<file path="config.mk">
export PLATFORM = ihp-sg13g2
export DESIGN_NAME = irq_ctrl
export DESIGN_NICKNAME = d
export VERILOG_FILES = /design/src/rtl/irq_ctrl.sv
export SDC_FILE = /design/constraint.sdc
export NUM_CORES = 1
export LEC_CHECK = 0
export BUFFER_PORTS_ARGS = -buffer_cell sg13g2_buf_2
export CAP_MARGIN = 20
export CORE_AREA = 30 30 125 175
export CTS_CLUSTER_SIZE = 4
export DETAILED_ROUTE_END_ITERATION = 10
export DIE_AREA = 0 0 155 205
export PLACE_DENSITY = 0.84
export SYNTH_ARGS = -nofsm -noshare
export SYNTH_HDL_FRONTEND = slang
export SYNTH_SLANG_ARGS = --single-unit
</file>
<file path="constraint.sdc">
create_clock -name clk -period 0.88 [get_ports clk]
set_input_delay 0.132 -clock clk [delete_from_list [all_inputs] [get_ports clk]]
set_output_delay 0.132 -clock clk [all_outputs]
set_load 0.02 [all_outputs]
</file>
<file path="src/rtl/irq_ctrl.sv">
// Interrupt controller: timer/sw/ext pending bits, fixed-priority select, single-level trap FSM.
// Build option IRQ_VECTORED_EN: irq_vector = base + 4*cause; otherwise irq_vector = base.
module irq_ctrl #(
    parameter  int unsigned XLEN    = 32,
    localparam int unsigned SRC_W   = 3,
    localparam int unsigned CAUSE_W = 4
) (
    input  logic               clk,
    input  logic               rst,
    input  logic               timer_int,
    input  logic               ext_int,
    input  logic               sw_set,
    input  logic               mie_we,
    input  logic [SRC_W-1:0]   mie_wdata,
    input  logic               gie_we,
    input  logic               gie_wdata,
    input  logic [XLEN-1:0]    mtvec,
    input  logic [XLEN-1:0]    pc_in,
    input  logic               irq_ack,
    input  logic               mret,
    output logic               irq_req,
    output logic [CAUSE_W-1:0] irq_cause,
    output logic [XLEN-1:0]    irq_vector,
    output logic [XLEN-1:0]    epc,
    output logic [SRC_W-1:0]   pending,
    output logic               in_handler
);

    localparam logic [CAUSE_W-1:0] CAUSE_EXT   = CAUSE_W'(11);
    localparam logic [CAUSE_W-1:0] CAUSE_SW    = CAUSE_W'(3);
    localparam logic [CAUSE_W-1:0] CAUSE_TIMER = CAUSE_W'(7);

    typedef enum logic [1:0] {
        S_IDLE    = 2'd0,
        S_REQ     = 2'd1,
        S_HANDLER = 2'd2
    } state_e;

    state_e             state_q, state_d;
    logic               timer_q, timer_d;
    logic               ext_s1_q, ext_s1_d;
    logic               ext_s2_q, ext_s2_d;
    logic [SRC_W-1:0]   pending_q, pending_d;
    logic [SRC_W-1:0]   mask_q, mask_d;
    logic [SRC_W-1:0]   sel_q, sel_d;
    logic               gie_q, gie_d;
    logic               saved_gie_q, saved_gie_d;
    logic [XLEN-1:0]    epc_q, epc_d;
    logic [XLEN-1:0]    vector_q, vector_d;
    logic [CAUSE_W-1:0] cause_q, cause_d;
    logic               req_q, req_d;
    logic               hdl_q, hdl_d;

    logic [SRC_W-1:0]   set_c;
    logic [SRC_W-1:0]   clr_c;
    logic [SRC_W-1:0]   active_c;
    logic [XLEN-1:0]    vec_base_c;
    logic               unused_mtvec_lsb;

    assign vec_base_c       = {mtvec[XLEN-1:2], 2'b00};
    assign unused_mtvec_lsb = ^mtvec[1:0];

    // Next-state: edge detection, pending set/clear, CSR writes, trap FSM
    always_comb begin
        timer_d     = timer_int;
        ext_s1_d    = ext_int;
        ext_s2_d    = ext_s1_q;
        set_c       = {ext_s1_q & ~ext_s2_q, sw_set, timer_int & ~timer_q};
        active_c    = pending_q & mask_q;
        clr_c       = '0;
        state_d     = state_q;
        mask_d      = mie_we ? mie_wdata : mask_q;
        gie_d       = gie_we ? gie_wdata : gie_q;
        saved_gie_d = saved_gie_q;
        epc_d       = epc_q;
        sel_d       = sel_q;
        cause_d     = cause_q;
        vector_d    = vector_q;

        unique case (state_q)
            S_IDLE: begin
                if (gie_q && (active_c != '0)) begin
                    state_d = S_REQ;
                    if (active_c[2]) begin
                        sel_d   = 3'b100;
                        cause_d = CAUSE_EXT;
                    end else if (active_c[1]) begin
                        sel_d   = 3'b010;
                        cause_d = CAUSE_SW;
                    end else begin
                        sel_d   = 3'b001;
                        cause_d = CAUSE_TIMER;
                    end
`ifdef IRQ_VECTORED_EN
                    vector_d = vec_base_c + (XLEN'(cause_d) << 2);
`else
                    vector_d = vec_base_c;
`endif
                end
            end
            S_REQ: begin
                if (irq_ack) begin
                    state_d     = S_HANDLER;
                    epc_d       = pc_in;
                    clr_c       = sel_q;
                    saved_gie_d = gie_q;
                    gie_d       = 1'b0;
                end
            end
            S_HANDLER: begin
                if (mret) begin
                    state_d = S_IDLE;
                    gie_d   = saved_gie_q;
                end
            end
            default: state_d = S_IDLE;
        endcase

        // A coincident set beats the ack clear
        pending_d = (pending_q & ~clr_c) | set_c;
        req_d     = (state_d == S_REQ);
        hdl_d     = (state_d == S_HANDLER);
    end

    always_ff @(posedge clk or negedge rst) begin
        if (!rst) begin
            state_q     <= S_IDLE;
            timer_q     <= 1'b0;
            ext_s1_q    <= 1'b0;
            ext_s2_q    <= 1'b0;
            pending_q   <= '0;
            mask_q      <= '0;
            sel_q       <= '0;
            gie_q       <= 1'b0;
            saved_gie_q <= 1'b0;
            epc_q       <= '0;
            vector_q    <= '0;
            cause_q     <= '0;
            req_q       <= 1'b0;
            hdl_q       <= 1'b0;
        end else begin
            state_q     <= state_d;
            timer_q     <= timer_d;
            ext_s1_q    <= ext_s1_d;
            ext_s2_q    <= ext_s2_d;
            pending_q   <= pending_d;
            mask_q      <= mask_d;
            sel_q       <= sel_d;
            gie_q       <= gie_d;
            saved_gie_q <= saved_gie_d;
            epc_q       <= epc_d;
            vector_q    <= vector_d;
            cause_q     <= cause_d;
            req_q       <= req_d;
            hdl_q       <= hdl_d;
        end
    end

    assign irq_req    = req_q;
    assign irq_cause  = cause_q;
    assign irq_vector = vector_q;
    assign epc        = epc_q;
    assign pending    = pending_q;
    assign in_handler = hdl_q;

endmodule

</file>
==> results of run 1 <==
synth_stat cells:
cell      number  area, sq um
tielo          1         7.26
buf_1          5         36.3
a21o_1         2         25.4
buf_16         3          136
a221oi_1       1         14.5
o21ai_1       11         99.8
inv_1          6         32.7
buf_4          1         14.5
nand2_1        4         29.0
mux2_1        65         1180
nor2_1         2         14.5
or2_1          1         9.07
nand2_2        1         10.9
inv_4          1         10.9
nor3_2         1         16.3
and2_1         2         18.1
dfrbpq_1      79         3870
a21oi_1        2         18.1
and4_1         1         14.5
buf_8          4         94.3
nand2b_1       4         36.3
nor4_1         1         10.9
area by class of cell:
class,count,area [sq um],area share
Clock inverter,1,5.44,0.000602
Multi-Input combinational cell,98,1510,0.167
Sequential cell,79,3880,0.429
Timing Repair Buffer,236,2770,0.306
Tie cell,2,14.5,0.00160
Clock buffer,28,829,0.0917
Inverter,7,43.5,0.00481
logic make-up after synthesis:
group	synth area share
other	0.00127
muxes	0.207
buffers and inverters	0.0570
and+or+nand+nor	0.0280
AOI/OAI and AO/OA	0.0277
DFF	0.679
power groups by stage:
stage          clock (mW)  sequential, mW  combinational [mW]
6_report             4.03            7.62                5.13
2_1_floorplan           0            8.39                1.87
4_1_cts              4.09            7.62                4.98
3_3_place_gp            0            7.58                4.46
3_5_place_dp            0            7.65                4.55
5_1_grt              4.25            7.75                5.46
per-layer routing:
| layer | vias up | track usage |
|---|---|---|
| Metal1 | 1244 | - |
| Metal2 | 1107 | 0.157 |
| Metal3 | 38 | 0.0885 |
| Metal4 | 0 | 0.00458 |
| Metal5 | - | 0 |
stage by stage:
stage	instance area [sq um]	hold WS [ns]
2_1_floorplan	5720	0.164
3_3_place_gp	7260	0.198
3_5_place_dp	7260	0.199
4_1_cts	8490	0.00793
5_1_grt	9050	0.000243
6_report	9050	0.0371
repair_timing:
action | in CTS | in global routing
setup buffers | 11 | 3
hold buffers | 5 | 30
endpoints found under the setup margin | 39 | 72
resized for setup | 15 | 7
hold endpoints to repair | 5 | 30
pin swaps | 3 | 6
registers in the layout, indices dropped and copies added (netlist names):
name         flops
epc             32
irq_vector      30
mask_q           3
pending          3
sel_q            3
ext_s1_q         1
ext_s2_q         1
gie_q            1
in_handler       1
irq_cause        1
saved_gie_q      1
state_q          1
timer_q          1
worst register-to-register path, delay by kind of cell (launching register included):
family          cells  stage delay (ns)
buf+inv             2             0.19
flops               1             0.19
compound gates      2             0.17
simple gates        2             0.29
final timing paths:
path / start / to / slack (ns)
worst max-delay path: in_handler$_DFF_PN0_ / pending[2]$_DFF_PN0_ / -0.08
worst min-delay path: pc_in[14] / epc[14]$_DFFE_PN0P_ / 0.04
worst max register to register: in_handler$_DFF_PN0_ / pending[2]$_DFF_PN0_ / -0.08
worst min register to register: ext_s1_q$_DFF_PN0_ / ext_s2_q$_DFF_PN0_ / 0.20
max in group asynchronous: rst / irq_vector[19]$_DFFE_PN0P_ / 0.44
min in group asynchronous: rst / irq_vector[13]$_DFFE_PN0P_ / 0.18
==> out/metrics.cfg, run 1 <==
[route]
post_drt_wl_per_cell_um = 33.8
drc = 0
avgViaCountPerCell = 5.30
vias = 2389
drt-total-wl_mm = 15.2
drt-metal2-wl_mm = 8.96
first_pass_iters = 4
metal3_length_mm = 6.04
wl_metal4_um = 224
top_layer = Metal4
drtAntennaViolNets = 0
initialDrtViolationCount = 131

[floorplanning]
core_area_sq_um = 13600
rows = 38
boundaryPins = 150
die_h_um = 205
design.die.area_sq_um = 31800
dieWidth_um = 155
num_tap_cells = 0
start_util = 0.420

[outcome]
outcome = complete, but fails checks
violations = fanout limit, setup timing

[worst_hold_path]
hp-class = in2reg
min_path_cells = 2

[grt]
track_usage = 0.0605
grt_max_degree = 17
antenna_found_initial = 0
grt_pass1_vias = 2458
grt_remaining_overflow = 0
grt_pass1_wl_mm = 19.8

[placed_design]
placed_cells = 374
gp_congestion = 0.573
dpl.hpwl_mm = 11.6
port_buffers = 145
place_ws_ns = -0.0798

[yosys]
avgSynthCellArea_sq_um = 28.8
syn-cell-area_sq_um = 5700
synth_cells = 198
yosysWarnings = 1
ys_seq_area_frac = 0.679
netlist-cell-type-count = 22
ys_seq_elements = 79

[finish]
syn2layout_area_growth_pct = 58.7
num_antenna_cells = 0
mostFrequentLayoutCells = 149 x buf_2, 73 x dfrbpq_1, 65 x mux2_1
drive_gt1_frac = 0.439
postLayoutCoreUtil = 0.666
final_common_cell = buf_2
fillers = 575
fin_cells = 451
fin_nets = 518

[critical_path]
cp-start-kind = flip-flop
crit_family = simple AND/OR/NAND/NOR gates
crit_top_cell = o21ai_1
required_ns = 1.05
worstSetupPathType = reg2reg
path_depth = 6
worstPathMaxFanout = 7
crit_slowest_cell = dfrbpq_2
crit_arrival_ns = 1.13
path_cells = nand2b_1 > or2_1 > buf_8 > buf_1 > o21ai_1 > o21ai_1
worstSetupEndpointType = flip-flop
max_stage_delay_ns = 0.19
r2r_cells = 6
crit_buf_inv = 2

[clock_network]
clock_sinks = 79
root_buffer = buf_8
clk_pin_slew_worst_paths_ns = 0.03
cts_made_buffers = 17
clk_latency_ns = 0.30
cts_tree = done
clockBufferDepth = 2
h-tree-depth = 4

[sta]
rsz0062_at_grt = true
fin_crit_sh = 1.09
fin_crit_ns = 0.960
skew_ns = 0.0139
hold_viol = 0
fmax_ghz = 1.04
maxSlewViolCount = 0
fin_ws_ns = -0.0804
worst_slew_pin_slew_ns = 0.196
setup_viol = 66
fanout_violations = 1
relSlewSlack = 0.922
finalSetupTns_ns = -2.52

[pwr]
p_sw_frac = 0.242
p_leak_nw = 387
peakVddDrop_v = 0.0157
p_per_area_nw_per_um2 = 1850
internal-power_mw = 12.7
clkPwrFrac = 0.240
total_power_mw = 16.8
seq_power_share = 0.454
combPwrFrac = 0.306
p_sw_mw = 4.06

[job]
maxCapViolCount = 0

No activity file was read; power rests on OpenSTA's default activity.
==> inputs of run 2 (changes only) <==
==> constraint.sdc (replaced) <==
create_clock -name clk -period 0.88 [get_ports clk]
set_input_delay 0.044 -clock clk [delete_from_list [all_inputs] [get_ports clk]]
set_output_delay 0.044 -clock clk [all_outputs]
set_load 0.02 [all_outputs]
==> out/metrics.cfg, run 2 (synthesis results as in run 1) <==
[grt]
grt_pass1_vias = 2777  ; +13%
antenna_found_initial = 0  ; unchanged
grt_remaining_overflow = 0  ; unchanged
track_usage = 0.0687  ; +0.00814
grt_pass1_wl_mm = 22.7  ; +14%
grt_max_degree = 17  ; unchanged

[floorplanning]
die_h_um = 205  ; unchanged
core_area_sq_um = 13600  ; unchanged
start_util = 0.420  ; unchanged
design.die.area_sq_um = 31800  ; unchanged
rows = 38  ; unchanged
dieWidth_um = 155  ; unchanged
boundaryPins = 150  ; unchanged
num_tap_cells = 0  ; unchanged

[outcome]
outcome = complete, but fails checks
violations = fanout limit, setup timing

[critical_path]
required_ns = 1.05  ; about the same
worstSetupPathType = reg2reg
rrSetupSlack_ns = -0.06  ; +0.02 ns
r2r_cells = 6  ; unchanged
crit_slowest_cell = dfrbpq_2
r2r-start = pending[1]$_DFF_PN0_
crit_top_cell = nand2_2
max_stage_delay_ns = 0.18  ; about the same
crit_family = buffers and inverters
path_cells = nand2_2 > nand2_2 > o21ai_1 > buf_8 > buf_2 > mux2_1
worstPathMaxFanout = 8  ; +1
crit_arrival_ns = 1.11  ; -0.02 ns
crit_start = pending[1]$_DFF_PN0_
worstSetupEndpointType = flip-flop
worstReg2RegEnd = irq_vector[2]$_DFFE_PN0P_
cp-start-kind = flip-flop
crit_buf_inv = 2  ; unchanged

[route]
drtAntennaViolNets = 0  ; unchanged
vias = 2522  ; +5.6%
post_drt_wl_per_cell_um = 33.0  ; -2.2%
initialDrtViolationCount = 109  ; -17%
drt-total-wl_mm = 16.1  ; +5.8%
drc = 0  ; unchanged
avgViaCountPerCell = 5.17  ; -2.4%
first_pass_iters = 4  ; unchanged

[finish]
final_common_cell = buf_2
drive_gt1_frac = 0.414  ; -0.0251
syn2layout_area_growth_pct = 68.9
mostFrequentLayoutCells = 156 x buf_2, 74 x dlygate4sd3_1, 71 x dfrbpq_1
postLayoutCoreUtil = 0.709  ; +0.0427
largest_register_ffs = 32  ; unchanged
fin_nets = 552  ; +6.6%
design_area_sq_um = 9630  ; +6.4%
num_antenna_cells = 0  ; unchanged

[worst_hold_path]
min_path_cells = 4  ; +2
min_from = gie_we
hp-class = in2reg
hold_path_end = gie_q$_DFF_PN0_

[sta]
fin_ws_ns = -0.0575  ; +0.0229 ns
relSlewSlack = 0.920  ; -0.00161
fmax_ghz = 1.07  ; +2.4%
hold_ws_ns = 0.0570  ; +0.0199 ns
fin_crit_sh = 1.07  ; -0.0260
rsz0062_at_grt = true
skew_ns = 0.00363  ; -0.0103 ns
worst_slew_pin_slew_ns = 0.200  ; +0.00402 ns
hold_viol = 0  ; unchanged
fanout_violations = 1  ; unchanged
maxSlewViolCount = 0  ; unchanged
fin_crit_ns = 0.937  ; -0.0229 ns
setup_viol = 64  ; -3.0%

[placed_design]
dpl-instance-area_sq_um = 7220  ; -0.57%
port_buffers = 145  ; unchanged
place_ws_ns = -0.0498  ; +0.0300 ns
gp_congestion = 0.575  ; +0.35%
dpl.hpwl_mm = 11.4  ; -1.6%

[pwr]
p_per_area_nw_per_um2 = 1750  ; -5.6%
total_power_mw = 16.9  ; +0.50%
peakVddDrop_v = 0.0267  ; +70%
p_leak_nw = 366  ; -5.4%

[clock_network]
clk_pin_slew_worst_paths_ns = 0.03  ; about the same
h-tree-depth = 4  ; unchanged
root_buffer = buf_8
cts_tree = done
clk_latency_ns = 0.29  ; about the same
clock_sinks = 79  ; unchanged
clockBufferDepth = 2  ; unchanged
cts_made_buffers = 17  ; unchanged

[job]
maxCapViolCount = 0  ; unchanged

[run 2: what timing repair did]
action,4_1_cts,5_1_grt
endpoints found under the hold margin,73,1
resized for setup,8,13
setup buffers,11,2
pin swaps,2,6
endpoints found under the setup margin,42,71
hold buffers,74,1
[run 2: worst register-to-register path: cells and delay by family, from the launching register on]
family	cells	stage delay [ns]
flip-flops	1	0.18
buffers and inverters	2	0.24
AO/OA/AOI/OAI	1	0.14
multiplexers	1	0.16
AND/OR/NAND/NOR	2	0.09
[run 2: power by group]
part / internal, mW / total [mW] / switching, mW
combinational: 2.81 / 5.15 / 2.34
sequential: 7.07 / 7.63 / 0.561
clock: 2.90 / 4.08 / 1.18
[run 2: worst max path at each step]
stage | endpoint | slack (ns) | depth (start not counted)
global placement | irq_vector[28]$_DFFE_PN0P_ | -0.03 | 6
CTS | irq_vector[2]$_DFFE_PN0P_ | -0.06 | 5
finish | irq_vector[2]$_DFFE_PN0P_ | -0.06 | 6
detailed placement | irq_vector[2]$_DFFE_PN0P_ | -0.05 | 6
floorplan | irq_vector[10]$_DFFE_PN0P_ | -0.02 | 6
global route | irq_vector[24]$_DFFE_PN0P_ | -0.11 | 6
[run 2: cell type report]
cell class | instances | area [sq um]
tie | 2 | 14.5
clock buffer | 31 | 851
fill | 515 | 3960
inverter | 7 | 43.5
sequential | 79 | 3880
timing repair buffer | 270 | 3310
clock inverter | 1 | 5.44
multi-input combinational | 98 | 1520
[run 2: metal layers]
| layer | share of wire | wire (um) | vias up | GRT usage |
|---|---|---|---|---|
| Metal2 | 0.59 | 9580 | 1148 | 0.188 |
| Metal5 | 0 | 0 | - | 0 |
| Metal1 | - | - | 1325 | - |
| Metal3 | 0.38 | 6200 | 49 | 0.0957 |
| Metal4 | 0.021 | 334 | 0 | 0.00157 |
[run 2: stage by stage]
stage / setup TNS [ns] / instances
after floorplan: -0.523 / 199
after global placement: -0.644 / 371
after detailed placement: -1.07 / 371
after CTS: -1.85 / 488
after global routing: -4.48 / 488
final: -1.69 / 488
